===== src/rtl/mux8_rr_arbiter_pkg.sv =====
// Shared sizes, state encoding and the round-robin pick helper for the
// 8-way shared-line arbiter.
package mux8_rr_arbiter_pkg;

    localparam int N_REQ  = 8;
    localparam int SEL_W  = 3;
    localparam int HOLD_W = 9;

    typedef enum logic [1:0] {
        IDLE  = 2'd0,
        GRANT = 2'd1,
        GAP   = 2'd2
    } arb_state_t;

    // Rotate so bit 0 is the requester just after ptr, take the lowest set
    // bit, then undo the rotation. Result is {found, winner index}.
    function automatic logic [SEL_W:0] rr_pick(
        input logic [N_REQ-1:0] req_v,
        input logic [SEL_W-1:0] ptr_v
    );
        logic [2*N_REQ-1:0] dbl_v;
        logic [N_REQ-1:0]   rot_v;
        logic [SEL_W:0]     shamt_v;
        logic [SEL_W-1:0]   off_v;
        logic [SEL_W-1:0]   idx_v;
        dbl_v   = {req_v, req_v};
        shamt_v = {1'b0, ptr_v} + 4'd1;
        rot_v   = N_REQ'(dbl_v >> shamt_v);
        off_v   = 3'd0;
        for (int j = N_REQ - 1; j >= 0; j--) begin
            if (rot_v[j]) begin
                off_v = SEL_W'(j);
            end
        end
        idx_v = ptr_v + 3'd1 + off_v;
        return {|rot_v, idx_v};
    endfunction

endpackage


===== src/rtl/mux8_rr_arbiter_mux8x1.sv =====
// Existing 8:1 single-bit mux, built as a three-level tree of 2:1 cells.
module mux2x1 (
    input  logic a,
    input  logic b,
    input  logic s,
    output logic y
);
    assign y = s ? b : a;
endmodule

module mux8x1 (
    input  logic [7:0] in,
    input  logic [2:0] sel,
    output logic       out
);
    logic [3:0] lvl0_s;
    logic [1:0] lvl1_s;

    mux2x1 u_m00 (.a(in[0]), .b(in[1]), .s(sel[0]), .y(lvl0_s[0]));
    mux2x1 u_m01 (.a(in[2]), .b(in[3]), .s(sel[0]), .y(lvl0_s[1]));
    mux2x1 u_m02 (.a(in[4]), .b(in[5]), .s(sel[0]), .y(lvl0_s[2]));
    mux2x1 u_m03 (.a(in[6]), .b(in[7]), .s(sel[0]), .y(lvl0_s[3]));
    mux2x1 u_m10 (.a(lvl0_s[0]), .b(lvl0_s[1]), .s(sel[1]), .y(lvl1_s[0]));
    mux2x1 u_m11 (.a(lvl0_s[2]), .b(lvl0_s[3]), .s(sel[1]), .y(lvl1_s[1]));
    mux2x1 u_m20 (.a(lvl1_s[0]), .b(lvl1_s[1]), .s(sel[2]), .y(out));
endmodule


===== src/rtl/mux8_rr_arbiter.sv =====
// Round-robin owner arbitration for a single shared data line with a bounded
// hold time; the owner's data bit is routed through an 8:1 mux.
module mux8_rr_arbiter
    import mux8_rr_arbiter_pkg::*;
#(
    parameter int MAX_HOLD = 16
) (
    input  logic             clk,
    input  logic             rst,
    input  logic [N_REQ-1:0] req,
    input  logic [N_REQ-1:0] din,
    output logic [N_REQ-1:0] gnt,
    output logic [SEL_W-1:0] sel,
    output logic             dout,
    output logic             busy,
    output logic             timeout
);

    localparam logic [HOLD_W-1:0] MAX_HOLD_C = HOLD_W'(MAX_HOLD);

    arb_state_t        state_r, state_n_s;
    logic [N_REQ-1:0]  gnt_r, gnt_n_s;
    logic [SEL_W-1:0]  sel_r, sel_n_s;
    logic [SEL_W-1:0]  ptr_r, ptr_n_s;
    logic [HOLD_W-1:0] hold_r, hold_n_s;
    logic              busy_r, busy_n_s;
    logic              timeout_r, timeout_n_s;
    logic [SEL_W:0]    pick_s;

    assign pick_s = rr_pick(req, ptr_r);

    // Next-state and next-output decode for the IDLE/GRANT/GAP controller
    always_comb begin
        state_n_s   = state_r;
        gnt_n_s     = gnt_r;
        sel_n_s     = sel_r;
        ptr_n_s     = ptr_r;
        hold_n_s    = hold_r;
        busy_n_s    = busy_r;
        timeout_n_s = 1'b0;
        case (state_r)
            IDLE: begin
                if (pick_s[SEL_W]) begin
                    state_n_s = GRANT;
                    gnt_n_s   = 8'd1 << pick_s[SEL_W-1:0];
                    sel_n_s   = pick_s[SEL_W-1:0];
                    ptr_n_s   = pick_s[SEL_W-1:0];
                    busy_n_s  = 1'b1;
                    hold_n_s  = 9'd1;
                end else begin
                    gnt_n_s  = 8'd0;
                    busy_n_s = 1'b0;
                end
            end
            GRANT: begin
                if (req[sel_r] && (hold_r < MAX_HOLD_C)) begin
                    hold_n_s = hold_r + 9'd1;
                end else begin
                    // Release wins over the limit when both happen together
                    state_n_s   = GAP;
                    gnt_n_s     = 8'd0;
                    busy_n_s    = 1'b0;
                    hold_n_s    = 9'd0;
                    timeout_n_s = req[sel_r];
                end
            end
            GAP: begin
                state_n_s = IDLE;
                gnt_n_s   = 8'd0;
                busy_n_s  = 1'b0;
            end
            default: begin
                state_n_s = IDLE;
                gnt_n_s   = 8'd0;
                busy_n_s  = 1'b0;
                hold_n_s  = 9'd0;
            end
        endcase
    end

    // Controller state and registered outputs; ptr resets to 7 so requester 0 wins first
    always_ff @(posedge clk or posedge rst) begin
        if (rst) begin
            state_r   <= IDLE;
            gnt_r     <= 8'd0;
            sel_r     <= 3'd0;
            ptr_r     <= 3'd7;
            hold_r    <= 9'd0;
            busy_r    <= 1'b0;
            timeout_r <= 1'b0;
        end else begin
            state_r   <= state_n_s;
            gnt_r     <= gnt_n_s;
            sel_r     <= sel_n_s;
            ptr_r     <= ptr_n_s;
            hold_r    <= hold_n_s;
            busy_r    <= busy_n_s;
            timeout_r <= timeout_n_s;
        end
    end

    assign gnt     = gnt_r;
    assign sel     = sel_r;
    assign busy    = busy_r;
    assign timeout = timeout_r;

    mux8x1 u_mux (
        .in  (din),
        .sel (sel_r),
        .out (dout)
    );

endmodule


===== config.mk =====
export PLATFORM = ihp-sg13g2
export DESIGN_NAME = mux8_rr_arbiter
export DESIGN_NICKNAME = d
export VERILOG_FILES = /design/src/rtl/mux8_rr_arbiter_pkg.sv /design/src/rtl/mux8_rr_arbiter_mux8x1.sv /design/src/rtl/mux8_rr_arbiter.sv
export SDC_FILE = /design/constraint.sdc
export NUM_CORES = 1
export LEC_CHECK = 0
export ABC_AREA = 1
export BUFFER_PORTS_ARGS = -buffer_cell sg13g2_buf_4
export CORE_MARGIN = 24
export CORE_UTILIZATION = 50
export DETAILED_ROUTE_END_ITERATION = 7
export PLACE_DENSITY = 0.77
export SLEW_MARGIN = 10
export SYNTH_ARGS = -nofsm -noshare
export SYNTH_HDL_FRONTEND = slang
export SYNTH_SLANG_ARGS = --single-unit

===== constraint.sdc =====
create_clock -name clk -period 1.51 [get_ports clk]
set_input_delay 0.151 -clock clk [delete_from_list [all_inputs] [get_ports clk]]
set_output_delay 0.151 -clock clk [all_outputs]
set_load 0.05 [all_outputs]

=== Word level (Yosys, flattened, before mapping) ===
Index checks and enable logic that the tools add are counted.

* Flip-flop bits (word level): 27
* Input port bits: 18

* Add/sub/neg operators: 4
* Order comparisons: 2
* Equal/unequal tests: 4
* Shifts and indexed selects: 2
* Multiplexer cells: 31
* Bitwise logic cells: 1
* Reduce and logical (&&, ||, !) cells: 6

{| class="wikitable"
|+ Operators with widths
! kind !! number
|-
| $pmux 9 s3 || 1
|-
| $mux 3 || 8
|-
| $mux 9 || 2
|-
| $mux 8 || 2
|-
| $pmux 8 s2 || 1
|-
| $shr 16x4->8 || 1
|-
| $mux 1 || 12
|-
| $add 9x1->9 const B || 1
|-
| $lt 9x5->1 const B || 1
|-
| $reduce_or 8->1 || 1
|-
| $shl 1x3->8 const A || 1
|-
| $reduce_and 2->1 || 3
|-
| $add 3x1->4 const B || 1
|-
| $lt 3x4->1 const B || 1
|-
| $mux 2 || 2
|-
| $ne 2x2->1 const B || 2
|-
| $pmux 2 s2 || 1
|-
| $add 3x1->3 const B || 1
|-
| $add 3x3->3 || 1
|-
| $bmux 1 s3 || 1
|-
| $eq 2x1->1 const B || 1
|-
| $eq 2x2->1 const B || 1
|-
| $logic_not 2->1 || 1
|-
| $pmux 1 s2 || 1
|-
| other kinds (2) || 2
|}

=== Longest topological paths before layout ===
Gate-level depths: netlist (run 1).

* Word-level depth: 14
* Gate-level depth with buffers: 21

=== Hierarchy ===
Synthesis (run 1) repeated with hierarchy kept, for this count alone.

* Cell total of the unflattened synthesis: 245
* Area total of the unflattened synthesis: 3158.8 um^2

{| class="wikitable"
|+ Modules (own cells, without submodules)
! module !! instances !! cells an instance !! area an instance (um^2) !! seq. area each (um^2)
|-
| mux8_rr_arbiter || 1 || 217 || 2879.4 || 1126.7
|-
| mux2x1 || 7 || 4 || 39.9 || 0.0
|}

=== Least setup slack after synthesis (run 1) ===
OpenSTA, ideal clock, no wires.

* Path type: reg2reg
* Start: register ptr_r[0]
* End: register gnt_r[7] (netlist: gnt[7])
* Arrival time: 1.335 ns
* Required time: 1.392 ns
* Slack: 0.057 ns
* Cell stages (with the launch flop): 18
* Buffers on the path: 1
* Period minus slack after synthesis: 1.453 ns
* Cells stage by stage: dfrbpq_1 -> buf_16 -> inv_16 -> nand2_2 -> nand3_1 -> nand2_2 -> nand2_1 -> nand2_1 -> and2_1 -> nand2_1 -> nand2b_1 -> nand3_1 -> nor2b_2 -> xor2_1 -> inv_1 -> nor2_2 -> nand2_1 -> nand2_1

* Word-level cells in the longest chain between the ends: 14

{| class="wikitable"
|+ RTL lines
! item !! line !! source
|-
| start, declared || mux8_rr_arbiter.sv:24 || <nowiki>logic [SEL_W-1:0] ptr_r, ptr_n_s;</nowiki>
|-
| start signal, assigned || mux8_rr_arbiter.sv:95 || <nowiki>ptr_r <= ptr_n_s;</nowiki>
|-
| $add 3x1->4 || mux8_rr_arbiter_pkg.sv:27 || <nowiki>shamt_v = {1'b0, ptr_v} + 4'd1;</nowiki>
|-
| $shr 16x4->8 || mux8_rr_arbiter_pkg.sv:28 || <nowiki>rot_v = N_REQ'(dbl_v >> shamt_v);</nowiki>
|-
| $mux 3 (8 in a row) || mux8_rr_arbiter_pkg.sv:31 || <nowiki>if (rot_v[j]) begin</nowiki>
|-
| $add 3x3->3 || mux8_rr_arbiter_pkg.sv:35 || <nowiki>idx_v = ptr_v + 3'd1 + off_v;</nowiki>
|-
| $shl 1x3->8 || mux8_rr_arbiter.sv:45 || <nowiki>gnt_n_s = 8'd1 << pick_s[SEL_W-1:0];</nowiki>
|-
| $mux 8 * || mux8_rr_arbiter.sv:43 || <nowiki>if (pick_s[SEL_W]) begin</nowiki>
|-
| $pmux 8 s2 * || mux8_rr_arbiter.sv:41 || <nowiki>case (state_r)</nowiki>
|-
| end signal, assigned || mux8_rr_arbiter.sv:93 || <nowiki>gnt_r <= gnt_n_s;</nowiki>
|-
| end, declared || mux8_rr_arbiter.sv:22 || <nowiki>logic [N_REQ-1:0] gnt_r, gnt_n_s;</nowiki>
|}

Mark *: on every way between the ends. The rest lies on a longest branch, timed or not.
A chain may end at the register's enable or synchronous reset.

=== Worst setup path after layout (run 1) ===
* Start: register ptr_r[0]
* End: register gnt_r[5] (netlist: gnt[5])

The elaborated chain is that of the path after synthesis.

==> metrics.yaml, run 1 <==
status: "complete, but fails checks"
violations: "negative setup slack"
viasPerCell: 5.46
start_util_pct: 53.4
yosys.area_share.simple_pct: 38.9
hold_viol: 0
slew_headroom_pct: 91.2
synth_top_area_share_pct: 38.7
synth_seq_area_share_pct: 38.7
setup_viol: 17
syn_nets: 244
stdcell_count: 302
root_buffer: "buf_4"
clkSlewWorstSetupHoldPaths_ns: 0.04
yosys_warnings: 1
diodes: 0
cts_tree: "done"
fin_ws_ns: -0.131
power_leakage_nw: 128
ant_nets: 0
num_io_pins: 32
yosys-top-cells-count: "77 x nand2_1, 25 x nand3_1, 23 x dfrbpq_1"
areaGrowthSynthToFinish_pct: 31.4
maxCapViolCount: 0
coreArea_um2: 5450
final_core_util_pct: 70.2
ys_ff_latch: 23
whs_ns: 0.216
grt_setup_unrepaired: "yes"
synth_compound_area_share_pct: 9.29
die_y_um: 124
irDropWorstVdd_v: 0.0135
route.vias.total: 1649
wl_per_cell_um: 19.7
synthCells: 226
end_kind: "flop"
yosys.area.top_type: "dfrbpq_1"
drive_gt1_share_pct: 27.5
insertion_delay_ns: 0.19
synth_comb_area_leader: "simple AND/OR/NAND/NOR gates"
rows: 19
nFillCells: 276
drv_fanout: 0
grt_overflow: 0
path_max_fanout: 7
drc: 0
min_period_over_period_pct: 109
placed_cells: 286
htree_levels: 2
netlist_area_um2: 2910
worst_slew_pin_slew_ns: 0.220
route.metal4.wl_um: 144
fin_worst_skew_ns: 0.00320
power.density_nw_per_um2: 1030
taps: 0
fmax_mhz: 609
worst-endpoint-arrival_ns: 1.71
antenna_found_initial: 0
gp_congestion: 0.529
synth_xor_area_share_pct: 1.50
drt-initial-drc-count: 110
routed_wl_mm: 5.96
synth_mux_area_share_pct: 3.12
wl_metal2_mm: 3.36
worstPathRequired_ns: 1.58
cts_inserted_buffers: 5
synth.area.top_cells: "dfrbpq_1 39%, nand2_1 19%, nand3_1 7.8%, o21ai_1 4.7%, nand2_2 4.5%"
fp.dieArea_um2: 15400
hp-class: "primary input to async pin"
place_ws_ns: -0.133
synth_ff_type: "dfrbpq_1"
fin_nets: 321
r2r_slack_ns: -0.13
path_class: "flop to flop"
dr_wl_metal3_mm: 2.46
grt_pass1_vias: 1658
clock_sinks: 23
synth.most_common_cell: "nand2_1"
highest_layer: "Metal4"
numPortBuffers: 31
cts_max_path_buffers: 2
start_kind: "flop"
avgSynthCellArea_um2: 12.9
grt_pass1_wl_mm: 9.87
drv_slew: 0
drt_pass1_iterations: 4
track_usage_pct: 5.43
finalCriticalPeriod_ns: 1.64
post-dp-hpwl_mm: 4.76
r2r.worst_path.cells: 17
grt_max_degree: 9
synth_cell_type_count: 25
fp.dieW_um: 124
==> layout by cell type, fill, tap and decap left out, drive strengths merged <==
cell    synthesis  layout
mux2            5       5
a21oi          11      11
xnor2           2       2
nand4           1       1
a21o            1       1
nor2           13      13
a22oi           2       2
and2            2       2
nor2b           2       2
o21ai          15      15
buf             6      81
nand3          25      25
nand2b          6       6
dfrbpq         23      23
inv            21      22
or2             1       1
xor2            1       1
nand2          89      89
==> report_power, final <==
| group | internal (mW) | total (mW) | switching, mW |
|---|---|---|---|
| Sequential | 1.12 | 1.21 | 0.0919 |
| Combinational | 1.06 | 2.50 | 1.43 |
| Clock | 0.124 | 0.246 | 0.122 |
| Total | 2.31 | 3.96 | 1.65 |
==> worst max-delay path, cell delays in order, from the launching register on <==
cell and delay [ns]:
dfrbpq_2 0.20, buf_8 0.09, inv_16 0.03, buf_16 0.07, nand2_2 0.03, nand3_1 0.07
nand2_1 0.06, buf_1 0.07, mux2_1 0.12, nand2_2 0.07, nand2b_2 0.12, nand3_1 0.05
nor2b_2 0.14, xor2_1 0.16, buf_2 0.11, nor2_1 0.04, nand2_1 0.04, nand2_1 0.04
==> cell families after synthesis <==
group           count (synthesis)
xor+xnor                        3
buf+inv                        27
compound gates                 29
simple gates                  139
flops                          23
mux                             5
==> repair_timing <==
item / 4_1_cts / 5_1_grt
pin swaps: 12 / 12
setup buffers: 8 / 3
hold buffers: 0 / 0
resized for setup: 17 / 6
cloned: 0 / 0
setup endpoints to repair: 19 / 21
==> registers in the layout (all words and copies together) (netlist names) <==
register and count:
gnt 8, hold_r 5, ptr_r 3, sel 3, state_r 2, busy 1
timeout 1
==> worst paths after layout <==
kind                                 from          to
min in group clk                hold_r[4]     timeout
max in group asynchronous             rst  state_r[1]
worst min register to register  hold_r[4]     timeout
worst max register to register   ptr_r[0]      gnt[5]
worst min-delay path                  rst        busy
worst max-delay path             ptr_r[0]      gnt[5]
==> per-stage QoR <==
stage	TNS [ns]	power [mW]	area, um^2
3_3_place_gp	-1.10	3.37	3570
2_1_floorplan	0	2.73	2910
6_report	-1.50	3.96	3820
4_1_cts	-0.966	3.86	3770
5_1_grt	-4.11	4.27	3820
3_5_place_dp	-1.52	3.41	3570
==> final cells by class <==
class | count | area (um^2) | area share [%]
Multi-Input combinational cell | 176 | 1590 | 41.5
Sequential cell | 23 | 1130 | 29.6
Timing Repair Buffer | 76 | 875 | 22.9
Inverter | 21 | 154 | 4.03
Clock buffer | 5 | 72.6 | 1.90
Clock inverter | 1 | 5.44 | 0.142
==> metal layers <==
metal,global-route usage [%],vias to the layer above
Metal5,0,-
Metal4,0,0
Metal3,8.14,31
Metal1,-,897
Metal2,14.3,721
No activity file was read; power rests on OpenSTA's default activity.
==> run 2: changes to the inputs <==
CORE_UTILIZATION = 51   (was 50)
CTS_CLUSTER_DIAMETER = 200   (was unset)
SYNTH_HIERARCHICAL = 1   (was unset)
==> metrics.yaml, run 2 <==
status: "complete, but fails checks"
violations: "negative setup slack"
num_io_pins: 32
track_usage_pct: 5.16
gp_congestion: 0.523
root_buffer: "buf_4"
grt_pass1_wl_mm: 9.55
start_util_pct: 53.4
final_common_cell: "nand2_2"
viasPerCell: 5.46
drv_slew: 0
drv_fanout: 0
yosys-top-cells-count: "68 x nand2_1, 47 x nand2_2, 23 x dfrbpq_1"
busiest_layer: "Metal2"
syn_nets: 263
min_period_over_period_pct: 104
netlist_area_um2: 3160
final_core_util_pct: 68.3
synth_top_area_share_pct: 35.7
route.vias.total: 1675
fp.dieArea_um2: 16100
fin_worst_skew_ns: 0.00370
synth_seq_area_share_pct: 35.7
rows: 20
layout_common_cells: "77 x nand2_2, 38 x nand2_1, 38 x buf_4"
power.density_nw_per_um2: 1070
grt_overflow: 0
die_y_um: 127
synth_comb_area_leader: "simple AND/OR/NAND/NOR gates"
drive_gt1_share_pct: 51.1
cts_tree: "done"
clock_sinks: 23
synth.area.top_cells: "dfrbpq_1 36%, nand2_2 16%, nand2_1 16%, nand3_1 5.7%, a21oi_1 3.2%"
setup_viol: 11
clkSlewWorstSetupHoldPaths_ns: 0.05
fmax_mhz: 635
fin_ws_ns: -0.0636
worst_slew_pin_slew_ns: 0.234
synthCells: 245
areaGrowthSynthToFinish_pct: 27.8
routed_wl_mm: 6.10
wl_per_cell_um: 19.9
wl_metal2_mm: 3.55
maxCapViolCount: 0
irDropWorstVdd_v: 0.0178
cts_inserted_buffers: 5
synth_cell_type_count: 27
coreArea_um2: 5910
power_leakage_nw: 148
synth_ff_type: "dfrbpq_1"
metal3_usage_pct: 7.41
hp-class: "primary input to async pin"
slew_headroom_pct: 90.7
synth_xor_area_share_pct: 1.84
post-dp-hpwl_mm: 4.84
fin_nets: 326
metal4_usage_pct: 0
gr-usage-metal2_pct: 14.0
taps: 0
yosys.area.top_type: "dfrbpq_1"
path_max_fanout: 5
dr_wl_metal3_mm: 2.44
ant_nets: 0
synth.most_common_cell: "nand2_1"
synth_mux_area_share_pct: 1.84
place_ws_ns: -0.0914
drc: 0
drt-initial-drc-count: 72
cts_max_path_buffers: 2
yosys_warnings: 11
whs_ns: 0.291
drt_pass1_iterations: 4
worstPathRequired_ns: 1.59
largest_reg_flops: 8
fp.dieW_um: 127
path_class: "flop to flop"
finalCriticalPeriod_ns: 1.57
ys_ff_latch: 23
yosys.area_share.simple_pct: 43.8
start_kind: "flop"
ctsHoldBuffers: 0
end_kind: "flop"
antenna_found_initial: 0
hold_viol: 0
htree_levels: 2
route.metal4.wl_um: 117
grt_setup_unrepaired: "yes"
insertion_delay_ns: 0.19
numPortBuffers: 31
worst-endpoint-arrival_ns: 1.65
avgSynthCellArea_um2: 12.9
grt_max_degree: 9
synth_compound_area_share_pct: 7.29
diodes: 0
grt_pass1_vias: 1647
run 2: changes by cell type in the layout (fill, tap and decap cells not counted), moves of 3 or more:
| cell | previous run | this run |
|---|---|---|
| o21ai_1 | 15 | 9 |
| nand2_2 | 21 | 77 |
| buf_1 | 33 | 20 |
| nand3_1 | 25 | 20 |
| nand2b_1 | 5 | 1 |
| nand2_1 | 68 | 38 |
| a21oi_2 | 0 | 3 |
| buf_2 | 7 | 3 |
| mux2_1 | 5 | 1 |
| inv_2 | 3 | 15 |
| inv_1 | 17 | 14 |
run 2: cell type report:
| type | instances | area [um^2] |
|---|---|---|
| Clock buffer | 5 | 72.6 |
| Clock inverter | 1 | 5.44 |
| Fill cell | 297 | 1880 |
| Inverter | 30 | 209 |
| Multi-Input combinational cell | 188 | 1870 |
| Sequential cell | 23 | 1130 |
| Timing Repair Buffer | 60 | 746 |
run 2: timing repair:
action	CTS	global route
setup endpoints to repair	15	20
setup buffers	3	5
endpoints found under the hold margin	0	0
pin swaps	12	25
resized for setup	13	35
run 2: path summary, 6_finish.rpt:
check	startpoint	to	slack [ns]	cells past startpoint
max	ptr_r[0]	gnt[7]	-0.06	15
max in group asynchronous	rst	state_r[0]	0.91	3
min	rst	hold_r[3]	0.29	2
min in group clk	gnt[1]	gnt[1]	0.30	2
max reg2reg	ptr_r[0]	gnt[7]	-0.06	15
min reg2reg	gnt[1]	gnt[1]	0.30	2
run 2: critical path: stages (launching register included):
cell	delay, ns
dfrbpq_2	0.26
buf_8	0.11
nand2_2	0.04
nand3_1	0.06
nand2_2	0.06
buf_1	0.07
mux2_2	0.14
nand2_2	0.04
nand2b_2	0.09
nand3_1	0.11
nand2_2	0.07
xnor2_1	0.15
inv_2	0.07
nor2_2	0.09
nand2_1	0.06
nand2_1	0.04
run 2: layer usage:
layer	share of wire, %	up-vias
Metal4	1.9	0
Metal3	40	28
Metal1	-	912
Metal2	58	735
Metal5	0	-
run 2: stage by stage:
| stage | area, um^2 | std cells | TNS (ns) | total power [mW] |
|---|---|---|---|---|
| 5_1_grt | 4040 | 307 | -2.28 | 4.64 |
| 3_3_place_gp | 3700 | 294 | -0.0902 | 3.54 |
| 6_report | 4040 | 307 | -0.485 | 4.32 |
| 2_1_floorplan | 3160 | 245 | 0 | 3.04 |
| 3_5_place_dp | 3700 | 294 | -0.397 | 3.60 |
| 4_1_cts | 3860 | 302 | -0.000383 | 3.96 |
run 2: cells by family after synthesis:
family / Yosys count
buffers and inverters: 34
xor gates and xnor gates: 4
and+or+nand+nor: 157
DFF: 23
muxes: 3
AOI/OAI and AO/OA: 24
run 2: where the power goes:
group / switching [mW] / internal (mW)
combinational: 1.63 / 1.16
sequential: 0.142 / 1.14
clock: 0.127 / 0.124
total: 1.90 / 2.42
==> run 3: changes to the inputs <==
SKIP_CTS_REPAIR_TIMING = 1   (was unset)
==> metrics.yaml, run 3 (synthesis results as in run 2) <==
end_kind: "flop"
grt_pass1_wl_mm: 9.40
grt_pass1_vias: 1626
placed_area_um2: 3700
min_period_over_period_pct: 107
fp.dieW_um: 127
layout_common_cells: "69 x nand2_2, 46 x nand2_1, 38 x buf_4"
fin_worst_skew_ns: 0.00341
rows: 20
areaGrowthSynthToFinish_pct: 26.7
start_kind: "flop"
drc: 0
htree_levels: 2
p_int_mw: 2.36
drt_pass1_iterations: 4
num_io_pins: 32
fmax_mhz: 616
power.density_nw_per_um2: 1050
drv_slew: 0
start_util_pct: 53.4
worstPathRequired_ns: 1.59
fp.dieArea_um2: 16100
ant_nets: 0
antenna_found_initial: 0
finalCriticalPeriod_ns: 1.62
drive_gt1_share_pct: 47.6
final_common_cell: "nand2_2"
worst_slew_pin_slew_ns: 0.244
die_y_um: 127
insertion_delay_ns: 0.19
status: "complete, but fails checks"
hold_viol: 0
largest_reg_flops: 8
path_max_fanout: 6
setup_viol: 10
power_leakage_nw: 149
root_buffer: "buf_4"
drt-initial-drc-count: 84
seqPwrFrac_pct: 30.5
taps: 0
irDropWorstVdd_v: 0.0136
final_core_util_pct: 67.6
p_sw_share_pct: 43.8
grt_setup_unrepaired: "yes"
grt_overflow: 0
path_class: "flop to flop"
post-dp-hpwl_mm: 4.84
violations: "negative setup slack"
combPwrFrac_pct: 63.6
clkSlewWorstSetupHoldPaths_ns: 0.04
path_common_cell: "nand2_2"
coreArea_um2: 5910
hp-class: "primary input to async pin"
fin_area_um2: 4000
fin_ws_ns: -0.112
crit_chain: "buf_8 > nand2_2 > nand3_1 > nand3_1 > nand2_2 > nand2_2 > nand2_2 > nand2_2 > nand2_2 > nand2_2 > nand2_2 > nand2_2 > xnor2_1 > nand2_2 > buf_1 > nor2_2 > nand2_1 > nand2_1"
track_usage_pct: 5.07
diodes: 0
drv_fanout: 0
cts_max_path_buffers: 2
cp_slowest_stage_delay_ns: 0.27
pwr-share-clk_pct: 5.9
routed_wl_mm: 6.01
wl_per_cell_um: 19.6
slowest_stage: "dfrbpq_2"
numPortBuffers: 31
cts_inserted_buffers: 5
worst-endpoint-arrival_ns: 1.70
slew_headroom_pct: 90.3
route.vias.total: 1650
grt_max_degree: 9
fin_nets: 326
clock_sinks: 23
cts_tree: "done"
viasPerCell: 5.37
p_switching_mw: 1.84
gp_congestion: 0.523
maxCapViolCount: 0
[run 3: area by class of cell]
| cell class | count | area [um^2] |
|---|---|---|
| Fill cell | 301 | 1910 |
| Multi-Input combinational cell | 188 | 1840 |
| Sequential cell | 23 | 1130 |
| Timing Repair Buffer | 60 | 744 |
| Inverter | 30 | 209 |
| Clock buffer | 5 | 72.6 |
| Clock inverter | 1 | 5.44 |
[run 3: critical path: cells and delay by family (launching register included)]
kind	cells	cell delay (ns)
DFF	1	0.27
buffers and inverters	2	0.20
xor gates and xnor gates	1	0.17
and+or+nand+nor	15	0.87
[run 3: power by group through the flow]
stage | registers, mW | logic (mW) | clock network (mW)
2_1_floorplan | 1.43 | 1.61 | 0
3_3_place_gp | 1.27 | 2.27 | 0
3_5_place_dp | 1.27 | 2.32 | 0
4_1_cts | 1.26 | 2.33 | 0.256
5_1_grt | 1.31 | 2.94 | 0.280
6_report | 1.28 | 2.67 | 0.248
[run 3: final timing paths]
kind	endpoint	cells after the start	from	slack, ns
setup / recovery	gnt[7]	18	ptr_r[0]	-0.11
hold / removal	hold_r[3]	2	rst	0.29
setup reg to reg	gnt[7]	18	ptr_r[0]	-0.11
hold reg to reg	timeout	2	hold_r[4]	0.30
max in group asynchronous	state_r[0]	3	rst	0.90
min in group clk	timeout	2	hold_r[4]	0.30
[run 3: per-stage QoR]
stage                     setup WS, ns  power (mW)  instances  hold slack [ns]  TNS (ns)
after global placement         -0.0458        3.54        294            0.282   -0.0902
final                           -0.112        4.20        307            0.290    -0.805
after detailed placement       -0.0914        3.60        294            0.288    -0.397
after CTS                       -0.115        3.85        300            0.290    -0.693
after floorplan                 0.0707        3.04        245            0.266         0
after global routing            -0.230        4.53        307            0.299     -2.54
[run 3: routing by layer]
layer	vias up	GRT usage (%)	wire, um
Metal5	-	0	0
Metal4	0	0	115
Metal3	25	7.37	2410
Metal1	908	-	-
Metal2	717	13.7	3480
